**config.mk**
```make
export PLATFORM = ihp-sg13g2
export DESIGN_NAME = fetch_decode_flat
export DESIGN_NICKNAME = d
export VERILOG_FILES = /design/src/rtl/fetch_decode_pkg.sv /design/src/rtl/fetch_decode_if.sv /design/src/rtl/fetch_decode_instr_field_decode.sv /design/src/rtl/fetch_decode.sv /design/src/flat_wrapper.sv
export SDC_FILE = /design/constraint.sdc
export NUM_CORES = 1
export LEC_CHECK = 0
export BUFFER_PORTS_ARGS = -buffer_cell sg13g2_buf_2
export CAP_MARGIN = 0
export CORE_UTILIZATION = 30
export CTS_CLUSTER_SIZE = 8
export DETAILED_ROUTE_END_ITERATION = 10
export GPL_ROUTABILITY_DRIVEN = 0
export PLACE_DENSITY = 0.6
export SLEW_MARGIN = 20
export SYNTH_ARGS = -nofsm -noshare
export SYNTH_HDL_FRONTEND = slang
export SYNTH_SLANG_ARGS = --single-unit
```
**constraint.sdc**
```tcl
create_clock -name clk -period 1.7 [get_ports clk]
set_clock_uncertainty 0.1 [all_clocks]
set_input_delay 0.085 -clock clk [delete_from_list [all_inputs] [get_ports clk]]
set_output_delay 0.085 -clock clk [all_outputs]
set_load 0.02 [all_outputs]
```
**src/rtl/fetch_decode_pkg.sv**
```systemverilog
// Shared types for the fetch/decode stage: instruction formats, FSM states,
// field bit positions and the decoded-instruction record.
package fetch_pkg;

  localparam int PC_W    = 16;
  localparam int INSTR_W = 16;

  localparam int FMT_HI = 15;
  localparam int FMT_LO = 14;
  localparam int OPC_HI = 13;
  localparam int OPC_LO = 10;
  localparam int RD_HI  = 9;
  localparam int RD_LO  = 7;
  localparam int R1_HI  = 6;
  localparam int R1_LO  = 4;
  localparam int R2_HI  = 3;
  localparam int R2_LO  = 1;
  localparam int IMM_HI = 3;
  localparam int IMM_LO = 1;
  localparam int JMP_HI = 9;
  localparam int JMP_LO = 0;

  typedef enum logic [1:0] {
    FMT_R   = 2'b00,
    FMT_I   = 2'b01,
    FMT_J   = 2'b10,
    FMT_RSV = 2'b11
  } fmt_e;

  typedef enum logic [1:0] {
    BOOT  = 2'b00,
    FETCH = 2'b01,
    DRAIN = 2'b10
  } fetch_state_e;

  typedef struct packed {
    fmt_e             fmt;
    logic [3:0]       opcode;
    logic [2:0]       reg_d;
    logic [2:0]       reg1;
    logic [2:0]       reg2;
    logic [2:0]       imm;
    logic             imm_flag;
    logic [PC_W-1:0]  jmp_loc;
  } decoded_instr_t;

endpackage

```
**src/rtl/fetch_decode_if.sv**
```systemverilog
// Instruction-memory request/acknowledge bus between fetch stage and imem.
interface fetch_decode_if #(
  parameter int ADDR_W = 16
) ();

  logic              imem_req_o;
  logic [ADDR_W-1:0] imem_addr_o;
  logic              imem_ack_i;
  logic [15:0]       imem_data_i;

  modport master (
    output imem_req_o,
    output imem_addr_o,
    input  imem_ack_i,
    input  imem_data_i
  );

  modport slave (
    input  imem_req_o,
    input  imem_addr_o,
    output imem_ack_i,
    output imem_data_i
  );

endinterface

```
**src/rtl/fetch_decode_instr_field_decode.sv**
```systemverilog
// Combinational split of a 16-bit instruction word into its format-dependent
// fields; only the upper PC bits are needed to form the jump target.
module instr_field_decode
  import fetch_pkg::*;
#(
  parameter int ADDR_W = 16
) (
  input  logic [INSTR_W-1:0] i_instr,
  input  logic [ADDR_W-1:10] i_pc_hi,
  output decoded_instr_t     o_dec
);

  fmt_e w_fmt;

  assign w_fmt = fmt_e'(i_instr[FMT_HI:FMT_LO]);

  // Field extraction; every field not used by the format is forced to zero.
  always_comb begin
    o_dec = '0;
    case (w_fmt)
      FMT_R: begin
        o_dec.fmt    = FMT_R;
        o_dec.opcode = i_instr[OPC_HI:OPC_LO];
        o_dec.reg_d  = i_instr[RD_HI:RD_LO];
        o_dec.reg1   = i_instr[R1_HI:R1_LO];
        o_dec.reg2   = i_instr[R2_HI:R2_LO];
      end
      FMT_I: begin
        o_dec.fmt      = FMT_I;
        o_dec.opcode   = i_instr[OPC_HI:OPC_LO];
        o_dec.reg_d    = i_instr[RD_HI:RD_LO];
        o_dec.reg1     = i_instr[R1_HI:R1_LO];
        o_dec.imm      = i_instr[IMM_HI:IMM_LO];
        o_dec.imm_flag = 1'b1;
      end
      FMT_J: begin
        o_dec.fmt     = FMT_J;
        o_dec.opcode  = i_instr[OPC_HI:OPC_LO];
        o_dec.jmp_loc = {i_pc_hi, i_instr[JMP_HI:JMP_LO]};
      end
      FMT_RSV: begin
        // Reserved encodings leave the stage as a NOP tagged with format 11.
        o_dec.fmt = FMT_RSV;
      end
      default: begin
        o_dec = '0;
      end
    endcase
  end

endmodule

```
**src/rtl/fetch_decode.sv**
```systemverilog
// Instruction-fetch stage: PC, imem req/ack handshake and registered decode.
// Optional: FETCH_JMP_PREDECODE_EN follows format-10 jumps at fetch time.
module fetch_decode
  import fetch_pkg::*;
#(
  parameter int              ADDR_W   = PC_W,
  parameter logic [ADDR_W-1:0] RESET_PC = 16'h0000
) (
  input  logic               clk,
  input  logic               rst_n,
  fetch_decode_if.master     imem,
  input  logic               stall_i,
  input  logic               redirect_i,
  input  logic [ADDR_W-1:0]  redirect_pc_i,
  output logic               valid_o,
  output logic [1:0]         format_o,
  output logic [3:0]         opcode_o,
  output logic [2:0]         regD_o,
  output logic [2:0]         reg1_o,
  output logic [2:0]         reg2_o,
  output logic [2:0]         imm_o,
  output logic               immFlag_o,
  output logic [ADDR_W-1:0]  jmpLoc_o,
  output logic [ADDR_W-1:0]  pc_o
);

  localparam logic [1:0] S_BOOT  = BOOT;
  localparam logic [1:0] S_FETCH = FETCH;
  localparam logic [1:0] S_DRAIN = DRAIN;

  logic [1:0]        r_state;
  logic [ADDR_W-1:0] r_pc;
  logic [ADDR_W-1:0] r_drain_addr;
  logic              r_valid;
  decoded_instr_t    r_dec;
  logic [ADDR_W-1:0] r_pc_out;

  logic              w_req;
  logic              w_ack;
  logic              w_accept;
  logic              w_consume;
  logic [ADDR_W-1:0] w_pc_inc;
  logic [ADDR_W-1:0] w_pc_next;
  decoded_instr_t    w_dec;

  instr_field_decode #(
    .ADDR_W (ADDR_W)
  ) u_field_decode (
    .i_instr (imem.imem_data_i),
    .i_pc_hi (r_pc[ADDR_W-1:10]),
    .o_dec   (w_dec)
  );

  // Request is withheld only while a held instruction is stalled, so no
  // returned word can ever overwrite an unconsumed one.
  always_comb begin
    w_req = 1'b0;
    if (r_state == S_FETCH) begin
      w_req = !(r_valid && stall_i);
    end else if (r_state == S_DRAIN) begin
      w_req = 1'b1;
    end else begin
      w_req = 1'b0;
    end
  end

  assign w_ack     = w_req && imem.imem_ack_i;
  assign w_accept  = (r_state == S_FETCH) && w_ack && !redirect_i;
  assign w_consume = r_valid && !stall_i;
  assign w_pc_inc  = r_pc + ADDR_W'(1);

  // Next sequential PC, optionally following a jump seen at fetch time.
  always_comb begin
    w_pc_next = w_pc_inc;
`ifdef FETCH_JMP_PREDECODE_EN
    if (w_dec.fmt == FMT_J) begin
      w_pc_next = w_dec.jmp_loc;
    end else begin
      w_pc_next = w_pc_inc;
    end
`else
    w_pc_next = w_pc_inc;
`endif
  end

  assign imem.imem_req_o  = w_req;
  assign imem.imem_addr_o = (r_state == S_DRAIN) ? r_drain_addr : r_pc;

  // Fetch state machine; DRAIN keeps the abandoned request alive until acked.
  always_ff @(posedge clk or negedge rst_n) begin
    if (!rst_n) begin
      r_state      <= S_BOOT;
      r_drain_addr <= {ADDR_W{1'b0}};
    end else begin
      case (r_state)
        S_BOOT: begin
          r_state <= S_FETCH;
        end
        S_FETCH: begin
          if (redirect_i && w_req && !imem.imem_ack_i) begin
            r_state      <= S_DRAIN;
            r_drain_addr <= r_pc;
          end else begin
            r_state <= S_FETCH;
          end
        end
        S_DRAIN: begin
          if (imem.imem_ack_i) begin
            r_state <= S_FETCH;
          end else begin
            r_state <= S_DRAIN;
          end
        end
        default: begin
          r_state <= S_BOOT;
        end
      endcase
    end
  end

  // Program counter: redirect wins over a normal advance.
  always_ff @(posedge clk or negedge rst_n) begin
    if (!rst_n) begin
      r_pc <= RESET_PC;
    end else if (redirect_i) begin
      r_pc <= redirect_pc_i;
    end else if (w_accept) begin
      r_pc <= w_pc_next;
    end else begin
      r_pc <= r_pc;
    end
  end

  // IF/ID output register with valid tracking.
  always_ff @(posedge clk or negedge rst_n) begin
    if (!rst_n) begin
      r_valid  <= 1'b0;
      r_dec    <= '0;
      r_pc_out <= {ADDR_W{1'b0}};
    end else if (redirect_i) begin
      r_valid <= 1'b0;
    end else if (w_accept) begin
      r_valid  <= 1'b1;
      r_dec    <= w_dec;
      r_pc_out <= r_pc;
    end else if (w_consume) begin
      r_valid <= 1'b0;
    end else begin
      r_valid <= r_valid;
    end
  end

  assign valid_o   = r_valid;
  assign format_o  = r_dec.fmt;
  assign opcode_o  = r_dec.opcode;
  assign regD_o    = r_dec.reg_d;
  assign reg1_o    = r_dec.reg1;
  assign reg2_o    = r_dec.reg2;
  assign imm_o     = r_dec.imm;
  assign immFlag_o = r_dec.imm_flag;
  assign jmpLoc_o  = r_dec.jmp_loc;
  assign pc_o      = r_pc_out;

endmodule

```
**src/flat_wrapper.sv**
```systemverilog
// flat-port wrapper written by rule: the top's interface ports become plain ports
module fetch_decode_flat import fetch_pkg::*;
#(
  parameter int              ADDR_W   = PC_W,
  parameter logic [ADDR_W-1:0] RESET_PC = 16'h0000
)
  (clk, rst_n, stall_i, redirect_i, redirect_pc_i, valid_o, format_o, opcode_o, regD_o, reg1_o, reg2_o, imm_o, immFlag_o, jmpLoc_o, pc_o, imem_imem_req_o, imem_imem_addr_o, imem_imem_ack_i, imem_imem_data_i);
  fetch_decode_if #(.ADDR_W(ADDR_W)) imem_i ();
  input  logic clk;
  input  logic rst_n;
  input  logic stall_i;
  input  logic redirect_i;
  input  logic [ADDR_W-1:0] redirect_pc_i;
  output logic valid_o;
  output logic [1:0] format_o;
  output logic [3:0] opcode_o;
  output logic [2:0] regD_o;
  output logic [2:0] reg1_o;
  output logic [2:0] reg2_o;
  output logic [2:0] imm_o;
  output logic immFlag_o;
  output logic [ADDR_W-1:0] jmpLoc_o;
  output logic [ADDR_W-1:0] pc_o;
  output wire logic [$bits(imem_i.imem_req_o)-1:0] imem_imem_req_o;
  output wire logic [$bits(imem_i.imem_addr_o)-1:0] imem_imem_addr_o;
  input wire logic [$bits(imem_i.imem_ack_i)-1:0] imem_imem_ack_i;
  input wire logic [$bits(imem_i.imem_data_i)-1:0] imem_imem_data_i;
  assign imem_imem_req_o = imem_i.imem_req_o;
  assign imem_imem_addr_o = imem_i.imem_addr_o;
  assign imem_i.imem_ack_i = imem_imem_ack_i;
  assign imem_i.imem_data_i = imem_imem_data_i;
  fetch_decode #(.ADDR_W(ADDR_W), .RESET_PC(RESET_PC)) u_core (.clk(clk), .rst_n(rst_n), .imem(imem_i), .stall_i(stall_i), .redirect_i(redirect_i), .redirect_pc_i(redirect_pc_i), .valid_o(valid_o), .format_o(format_o), .opcode_o(opcode_o), .regD_o(regD_o), .reg1_o(reg1_o), .reg2_o(reg2_o), .imm_o(imm_o), .immFlag_o(immFlag_o), .jmpLoc_o(jmpLoc_o), .pc_o(pc_o));
endmodule
```
==> results of run 1 <==
==> power groups by stage <==
| stage | sequential, mW | combinational [mW] | clock, mW |
|---|---|---|---|
| finish | 3.60 | 1.10 | 2.08 |
| global route | 3.65 | 1.20 | 2.18 |
| CTS | 3.61 | 1.12 | 2.12 |
| detailed placement | 3.63 | 1.06 | 0 |
| global placement | 3.63 | 1.05 | 0 |
| floorplan | 3.74 | 0.456 | 0 |
==> flip-flops by register name, indices dropped and copies added (netlist names), 3 cells and up <==
signal               count
u_core.jmpLoc_o         16
u_core.pc_o             16
u_core.r_drain_addr     16
u_core.r_pc             16
u_core.opcode_o          4
u_core.imm_o             3
u_core.reg1_o            3
u_core.reg2_o            3
u_core.regD_o            3
==> worst max-delay path by stage <==
stage,to,slack (ps),cells past startpoint,startpoint
after floorplan,u_core.pc_o[10]$_DFFE_PN0P_,510,7,u_core.valid_o$_DFFE_PN0P_
after global placement,u_core.r_pc[15]$_DFFE_PN0P_,300,5,u_core.r_pc[0]$_DFFE_PN0P_
after detailed placement,u_core.r_pc[15]$_DFFE_PN0P_,300,5,u_core.r_pc[0]$_DFFE_PN0P_
after CTS,u_core.r_pc[4]$_DFFE_PN0P_,50,7,u_core.r_pc[0]$_DFFE_PN0P_
after global routing,u_core.r_pc[4]$_DFFE_PN0P_,30,7,u_core.r_pc[0]$_DFFE_PN0P_
final,u_core.r_pc[4]$_DFFE_PN0P_,140,7,u_core.r_pc[0]$_DFFE_PN0P_
==> cells in the final DEF (no fill, tap or decap) <==
master / instances
buf_2: 109
dfrbpq_1: 86
nand2_1: 79
mux2_1: 52
o21ai_1: 49
buf_1: 42
dlygate4sd3_1: 41
buf_16: 16
xor2_1: 13
inv_1: 12
nand3_1: 6
nand4_1: 6
nand2b_1: 6
and2_1: 4
nor2b_1: 3
and4_1: 3
xnor2_1: 3
nor2_1: 2
or2_1: 2
and3_1: 2
buf_8: 2
nand2b_2: 1
nor3_1: 1
nor3_2: 1
or3_1: 1
a21oi_1: 1
==> layout make-up <==
class                   count  area, um2  share of cell area (%)
clock inverters            10      54.43                  0.5665
multi-input cells         235       2595                   27.00
clock buffers              17      749.3                   7.798
inverters                   2      10.89                  0.1133
flip-flops and latches     86       4213                   43.84
repair buffers            193       1987                   20.68
==> worst max-delay path: stages, from the launching register on <==
cell and delay (ps):
dfrbpq_1 260, nand3_1 140, nor3_2 150, buf_1 160, nand2_1 80, xor2_1 110
o21ai_1 80, dlygate4sd3_1 370
==> through the flow <==
step / total power, mW / area, um2 / worst slack [ps] / util, %
2_1_floorplan: 4.199 / 7073 / 513.2 / -
3_3_place_gp: 4.675 / 8129 / 301.2 / 35.11
3_5_place_dp: 4.691 / 8129 / 296.4 / 35.11
4_1_cts: 6.851 / 9602 / 51.05 / 41.47
5_1_grt: 7.040 / 9609 / 27.38 / 41.50
6_report: 6.789 / 9609 / 137.0 / 41.50
==> metal layers <==
| layer | wire, um | vias to the layer above | share of wire (%) | global-route usage, % |
|---|---|---|---|---|
| Metal1 | - | 1625 | - | - |
| Metal2 | 7836 | 1364 | 51 | 13.77 |
| Metal3 | 7582 | 20 | 49 | 10.18 |
| Metal4 | 31 | 2 | 0.20 | 0 |
| Metal5 | 7 | - | 0.045 | 0 |
==> kinds of logic (layout without fill, tap and decap cells) <==
| group | count (synthesis) | count (layout) | synth area share (%) |
|---|---|---|---|
| mux | 52 | 52 | 13.34 |
| compound gates | 50 | 50 | 6.414 |
| simple gates | 117 | 117 | 13.65 |
| buf+inv | 23 | 222 | 3.746 |
| flops | 86 | 86 | 59.57 |
| xor+xnor | 16 | 16 | 3.284 |
==> repair_timing <==
action,in CTS,in global routing
setup buffers,0,1
hold buffers,41,0
hold endpoints to repair,48,0
setup endpoints to repair,0,1
==> synthesized netlist by cell type <==
cell type	number	share of area [%]
or2_1	2	0.26
nand2b_1	6	0.77
o21ai_1	49	6.3
a21oi_1	1	0.13
nand2b_2	1	0.21
xnor2_1	3	0.62
nand2_1	79	8.1
buf_4	9	1.8
buf_2	2	0.26
xor2_1	13	2.7
nand3_1	6	0.77
and4_1	3	0.62
and2_1	4	0.51
buf_1	8	0.82
nand4_1	6	0.92
inv_1	2	0.15
mux2_1	52	13
dfrbpq_1	86	60
nor2_1	2	0.21
buf_8	2	0.67
nor2b_1	3	0.38
and3_1	2	0.36
or3_1	1	0.18
nor3_1	1	0.13
nor3_2	1	0.23
==> metrics.csv, run 1 <==
metric;value;unit
outcome;finished, violations left;
violations;fanout limit;
clk_path_buf_depth;2;
critPathKind;reg2reg;
switching_power;1.416;mW
reg2regPathDepth;7;
ir_drop;9.697;mV
cts_resized;0;
relSlewSlack;87.42;%
finalNonFillerCells;543;
drc;0;
end_kind;register;
timing.rr.end;u_core.r_pc[4]$_DFFE_PN0P_;
routedWlPerCell;28.47;um
drtIter0Drc;106;
critPathArrivalTime;1640;ps
rsz0062_at_grt;false;
p_per_area;706.5;mW/mm2
grt_max_degree;17;
start_util;30.55;%
grt_use_total;5.897;%
power.share.clock;30.7;%
portBuffers;105;
nFillCells;1370;
syn_area;0.007073;mm2
layout-drive-gt1-share;23.76;%
drt_wl_total;15.46;mm
fp.dieW;188.5;um
yosysSeqAreaShare;59.57;%
slew_viol_final;0;
netlist_instances;344;
synth_cell_types;25;
nets;572;
p_comb_share;16.2;%
cts-buffers-inserted;17;
maxCapViolations;0;
hold_viol_final;0;
synth-seq-cells;86;
antenna_cells;0;
worst_pin_slew;315.4;ps
clock-sinks;86;
r2r-start;u_core.r_pc[0]$_DFFE_PN0P_;
min_from;u_core.jmpLoc_o[7]$_DFFE_PN0P_;
fmax;639.8;MHz
fin_crit_sh;91.94;%
vias_per_cell;5.545;
synth_warnings;1;
rrSetupSlack;140;ps
htree_levels;4;
whs_path_depth;2;
overflow;0;
core-area;0.02315;mm2
dp.cells;474;
drv_fanout;1;
rows;40;
dieHeight;188.5;um
min_period;1563;ps
cp-start-kind;register;
hold-path-endpoint;u_core.jmpLoc_o[7]$_DFFE_PN0P_;
antenna_left;0;
synthesis.nets;381;
tap_cells;0;
cp_max_fo;7;
area_growth_syn_to_layout;35.86;%
tns;0;ps
cts_tree;built;
vias;3011;
clk_pin_slew;30;ps
grt_pass1_wl;23.54;mm
hp-class;reg2reg;
hpwl;11.60;mm
dr.pass1.iters;4;
setup_violations;0;
pin_count;106;
p_int;5.372;mW
grt_pass1_vias;3317;
antenna_found_initial;0;
clock-root-buffer;buf_8;
swShare;20.85;%
cp.required;1780;ps
syn-mean-instance-area;20.56;um2
power.leakage;925.4;nW
insertion_delay;290;ps
power_frac_seq;53.1;%
whs;182.6;ps
dieArea;0.03555;mm2
Power figures use the tool's default switching activity.
==> run 2: changes to the inputs <==
--- a/config.mk
+++ b/config.mk
@@ -7,10 +7,12 @@
 export LEC_CHECK = 0
 export BUFFER_PORTS_ARGS = -buffer_cell sg13g2_buf_2
 export CAP_MARGIN = 0
+export CORE_MARGIN = 35
 export CORE_UTILIZATION = 30
 export CTS_CLUSTER_SIZE = 8
 export DETAILED_ROUTE_END_ITERATION = 10
 export GPL_ROUTABILITY_DRIVEN = 0
+export MAX_ROUTING_LAYER = Metal4
 export PLACE_DENSITY = 0.6
 export SLEW_MARGIN = 20
 export SYNTH_ARGS = -nofsm -noshare
==> metrics.csv, run 2 (synthesized netlist as in run 1, its figures left out) <==
metric;value;unit;change
outcome;finished, violations left;;
violations;fanout limit;;
start_util;31.33;%;+0.78 points
drt_wl_total;17.35;mm;+12%
cp_max_fo;7;;unchanged
relSlewSlack;87.14;%;-0.28 points
power.share.clock;30.5;%;-0.2 points
min_period;1477;ps;-85.66 ps
drc;0;;unchanged
switching_power;1.452;mW;+2.5%
critPathKind;reg2out;;
hp-class;in2reg;;
dieArea;0.04997;mm2;+41%
final_cell_mix;110 x buf_2, 86 x dfrbpq_1, 79 x nand2_1, 52 x mux2_1, 49 x o21ai_1;;
nets;568;;-0.70%
rows;39;;-2.5%
setup_violations;0;;unchanged
nFillCells;1328;;-3.1%
grt_use_total;6.376;%;+0.48 points
p_per_area;711.7;mW/mm2;+0.73%
holdBufCountCts;38;;-7.3%
rsz0062_at_grt;false;;
antenna_found_initial;0;;unchanged
grt_pass1_wl;25.86;mm;+9.9%
tns;0;ps;unchanged
clk_pin_slew;30;ps;about the same
insertion_delay;290;ps;about the same
power_frac_seq;52.6;%;-0.5 points
cts-buffers-inserted;17;;unchanged
total_power;6.832;mW;+0.64%
dp.cells;474;;unchanged
ir_drop;4.765;mV;-51%
clock-root-buffer;buf_8;;
dr.pass1.iters;4;;unchanged
p_comb_share;16.9;%;+0.7 points
pin_count;106;;unchanged
maxCapViolations;0;;unchanged
reg2regPathDepth;5;;-2
fmax;676.9;MHz;+5.8%
p_int;5.380;mW;+0.13%
portBuffers;105;;unchanged
power.leakage;889.9;nW;-3.8%
clock-sinks;86;;unchanged
finalNonFillerCells;539;;-0.74%
antenna_left;0;;unchanged
swShare;21.25;%;+0.40 points
overflow;0;;unchanged
finish.utilization;42.53;%;+1.0 points
fp.dieW;223.5;um;+19%
core-area;0.02257;mm2;-2.5%
slew_viol_final;0;;unchanged
cts_resized;0;;unchanged
htree_levels;4;;unchanged
area_growth_syn_to_layout;35.74;%;about the same
cts_setup_buffers;0;;unchanged
layout_commonest_cell;buf_2;;
tap_cells;0;;unchanged
drv_fanout;1;;unchanged
routedWlPerCell;32.19;um;+13%
antenna_cells;0;;unchanged
grt_pass1_vias;3396;;+2.4%
grt_max_degree;17;;unchanged
vias_per_cell;5.668;;+2.2%
fin_crit_sh;86.90;%;-5.0 points
clk_path_buf_depth;2;;unchanged
hpwl;13.62;mm;+17%
cp.required;1510;ps;-270 ps
cp-start-kind;register;;
hold_viol_final;0;;unchanged
cts_tree;built;;
vias;3055;;+1.5%
critPathArrivalTime;1290;ps;-350 ps
drtIter0Drc;120;;+13%
worst_pin_slew;322.5;ps;+7.070 ps
layout-drive-gt1-share;25.05;%;+1.3 points
dieHeight;223.5;um;+19%
whs_path_depth;3;;+1
end_kind;primary output;;
run 2: cell types whose count changed in the layout (fill, tap and decap cells not counted), sizes merged:
cell / change
dlygate4sd3: -3
buf: -1
run 2: metal layers:
metal | global-route usage, % | vias to the layer above | routed length, um
Metal3 | 8.577 | 25 | 8884
Metal1 | - | 1621 | -
Metal4 | 0 | 0 | 107
Metal5 | - | - | 0
Metal2 | 9.983 | 1409 | 8358
run 2: area by class of cell:
class / count / area, um2 / area share (%)
sequential: 86 / 4213 / 43.89
clock buffer: 17 / 749.3 / 7.806
multi-input combinational: 235 / 2595 / 27.03
inverter: 2 / 10.89 / 0.1134
timing repair buffer: 189 / 1978 / 20.60
clock inverter: 10 / 54.43 / 0.5670
run 2: worst max-delay path, cell delays in order, from the launching register on:
cell,delay [ps]
dfrbpq_1,190
nor2b_1,230
buf_1,260
mux2_1,210
buf_2,110
run 2: per-stage QoR:
stage	hold slack [ps]	instance area [um2]	setup slack (ps)
after floorplan	66.27	7073	513.2
after global placement	151.7	8176	272.7
after detailed placement	154.3	8176	285.7
after CTS	14.18	9600	189.7
after global routing	20.61	9600	118.3
final	22.92	9600	222.6
run 2: power groups by stage:
| stage | logic [mW] | registers (mW) | clock network (mW) |
|---|---|---|---|
| after floorplan | 0.456 | 3.74 | 0 |
| after global placement | 1.11 | 3.61 | 0 |
| after detailed placement | 1.12 | 3.62 | 0 |
| after CTS | 1.18 | 3.61 | 2.12 |
| after global routing | 1.26 | 3.65 | 2.19 |
| final | 1.15 | 3.60 | 2.08 |
run 2: path summary, 6_finish.rpt:
path / end / slack, ps / start
worst max-delay path: imem_imem_addr_o[12] / 220 / u_core.r_state[1]$_DFF_PN0_
worst min-delay path: u_core.jmpLoc_o[2]$_DFFE_PN0P_ / 20 / redirect_i
worst max register to register: u_core.r_pc[15]$_DFFE_PN0P_ / 290 / u_core.r_pc[10]$_DFFE_PN0P_
worst min register to register: u_core.reg2_o[0]$_DFFE_PN0P_ / 180 / u_core.reg2_o[0]$_DFFE_PN0P_
max in group asynchronous: u_core.jmpLoc_o[10]$_DFFE_PN0P_ / 750 / rst_n
min in group asynchronous: u_core.r_pc[3]$_DFFE_PN0P_ / 280 / rst_n
==> run 3: changes to the inputs <==
--- a/config.mk
+++ b/config.mk
@@ -5,15 +5,15 @@
 export SDC_FILE = /design/constraint.sdc
 export NUM_CORES = 1
 export LEC_CHECK = 0
-export BUFFER_PORTS_ARGS = -buffer_cell sg13g2_buf_2
 export CAP_MARGIN = 0
 export CORE_MARGIN = 35
 export CORE_UTILIZATION = 30
 export CTS_CLUSTER_SIZE = 8
 export DETAILED_ROUTE_END_ITERATION = 10
+export DONT_BUFFER_PORTS = 1
 export GPL_ROUTABILITY_DRIVEN = 0
 export MAX_ROUTING_LAYER = Metal4
-export PLACE_DENSITY = 0.6
+export PLACE_DENSITY = 0.55
 export SLEW_MARGIN = 20
 export SYNTH_ARGS = -nofsm -noshare
 export SYNTH_HDL_FRONTEND = slang
==> constraint.sdc (replaced) <==
create_clock -name clk -period 1.8 [get_ports clk]
set_clock_uncertainty 0.1 [all_clocks]
set_input_delay 0.09 -clock clk [delete_from_list [all_inputs] [get_ports clk]]
set_output_delay 0.09 -clock clk [all_outputs]
set_load 0.02 [all_outputs]
==> metrics.csv, run 3 (synthesized netlist as in run 1, its figures left out) <==
metric;value;unit;change
outcome;finished, violations left;;
violations;fanout limit;;
cts-buffers-inserted;17;;unchanged
clk_pin_slew;30;ps;about the same
nets;455;;-20%
antenna_left;0;;unchanged
ir_drop;7.364;mV;+55%
grt_pass1_wl;24.03;mm;-7.1%
hold_viol_final;0;;unchanged
hp-class;in2reg;;
clk_path_buf_depth;2;;unchanged
cts_setup_buffers;0;;unchanged
dieHeight;223.5;um;unchanged
r2r-start;u_core.valid_o$_DFFE_PN0P_;;
clock-sinks;86;;unchanged
maxCapViolations;0;;unchanged
timing.rr.end;u_core.jmpLoc_o[5]$_DFFE_PN0P_;;
antenna_cells;0;;unchanged
fin_ws;271.9;ps;+49.27 ps
placed_cell_area;0.007022;mm2;-14%
slew_viol_final;0;;unchanged
nFillCells;1358;;+2.3%
start_util;31.33;%;unchanged
min_period;1528;ps;
rsz0062_at_grt;false;;
portBuffers;0;;-100%
overflow;0;;unchanged
tns;0;ps;unchanged
dieArea;0.04997;mm2;unchanged
critPathKind;reg2reg;;
routedWlPerCell;39.14;um;+22%
cp_max_fo;8;;+1
grt_use_total;6.095;%;-0.28 points
power.leakage;940.3;nW;+5.7%
hpwl;12.33;mm;-9.5%
setup_violations;0;;unchanged
finish.utilization;38.32;%;-4.2 points
worst_pin_slew;368.6;ps;+46.08 ps
reg2regPathDepth;9;;+4
final_cell_mix;86 x dfrbpq_1, 79 x nand2_1, 52 x mux2_1, 49 x o21ai_1, 45 x dlygate4sd3_1;;
insertion_delay;290;ps;about the same
clock-root-buffer;buf_8;;
fmax;654.4;MHz;
preCtsSetupSlack;275.1;ps;-10.55 ps
p_per_area;717.3;mW/mm2;+0.79%
seqCellArea;0.004213;mm2;unchanged
drc;0;;unchanged
vias_per_cell;6.387;;+13%
tap_cells;0;;unchanged
layout_commonest_cell;dfrbpq_1;;
area_growth_syn_to_layout;22.29;%;
end_kind;register;;
postLayoutCellArea;0.008649;mm2;-9.9%
min_from;imem_imem_ack_i;;
cts_tree;built;;
cp.required;1870;ps;+360 ps
dp.cells;347;;-27%
antenna_found_initial;0;;unchanged
drt_wl_total;16.67;mm;-3.9%
vias;2721;;-11%
whs_path_depth;5;;+2
multi_input_area;0.002595;mm2;unchanged
core-area;0.02257;mm2;unchanged
htree_levels;4;;unchanged
grt_pass1_vias;2874;;-15%
grt_max_degree;87;;+70
cp-start-kind;register;;
fin_crit_sh;84.89;%;
hold-path-endpoint;u_core.r_pc[10]$_DFFE_PN0P_;;
drv_fanout;2;;+1
rrSetupSlack;270;ps;-20 ps
layout-drive-gt1-share;6.573;%;-18 points
pin_count;106;;unchanged
rows;39;;unchanged
finalNonFillerCells;426;;-21%
dr.pass1.iters;4;;unchanged
relSlewSlack;85.30;%;-1.8 points
drtIter0Drc;85;;-29%
critPathArrivalTime;1600;ps;+310 ps
fp.dieW;223.5;um;unchanged
## run 3: worst max-delay path by stage
stage | start | to | slack (ps)
4_1_cts | u_core.r_state[1]$_DFF_PN0_ | imem_imem_addr_o[1] | 230
3_5_place_dp | u_core.valid_o$_DFFE_PN0P_ | u_core.reg2_o[2]$_DFFE_PN0P_ | 280
6_report | u_core.valid_o$_DFFE_PN0P_ | u_core.jmpLoc_o[5]$_DFFE_PN0P_ | 270
5_1_grt | u_core.valid_o$_DFFE_PN0P_ | u_core.reg2_o[2]$_DFFE_PN0P_ | 160
3_3_place_gp | u_core.r_pc[10]$_DFFE_PN0P_ | u_core.r_pc[15]$_DFFE_PN0P_ | 390
2_1_floorplan | u_core.valid_o$_DFFE_PN0P_ | u_core.pc_o[10]$_DFFE_PN0P_ | 610
## run 3: per-stage QoR
step                hold slack, ps  power (mW)
finish                       21.56       6.204
global route                 9.012       6.440
CTS                         -166.3       6.245
detailed placement           83.96       4.184
global placement             82.60       4.164
floorplan                    71.27       3.966
## run 3: power by group
group          internal (mW)  switching (mW)
combinational          0.329           0.270
sequential              3.21           0.423
clock                   1.35           0.621
total                   4.89            1.31
## run 3: repair_timing
| action | CTS | global route |
|---|---|---|
| hold buffers | 44 | 2 |
| endpoints found under the hold margin | 135 | 86 |
| resized for setup | 0 | 0 |
## run 3: final cells by class
| type | instances | area share (%) |
|---|---|---|
| Multi-Input combinational cell | 235 | 30.00 |
| Clock inverter | 10 | 0.6293 |
| Clock buffer | 17 | 8.664 |
| Inverter | 2 | 0.1259 |
| Timing Repair Buffer | 76 | 11.87 |
| Sequential cell | 86 | 48.71 |
## run 3: per-layer routing
| metal | vias to the layer above | GRT usage, % | wire length (um) |
|---|---|---|---|
| Metal1 | 1396 | - | - |
| Metal2 | 1297 | 9.788 | 8107 |
| Metal3 | 28 | 8.005 | 8461 |
| Metal4 | 0 | 0 | 103 |
| Metal5 | - | - | 0 |
## run 3: critical path: stages (launching register included)
cell and delay [ps]:
dfrbpq_1 260, and2_1 170, or3_1 140, or2_1 140, buf_8 110, buf_2 100, buf_2 100, buf_1 160
nand2_1 90, o21ai_1 50
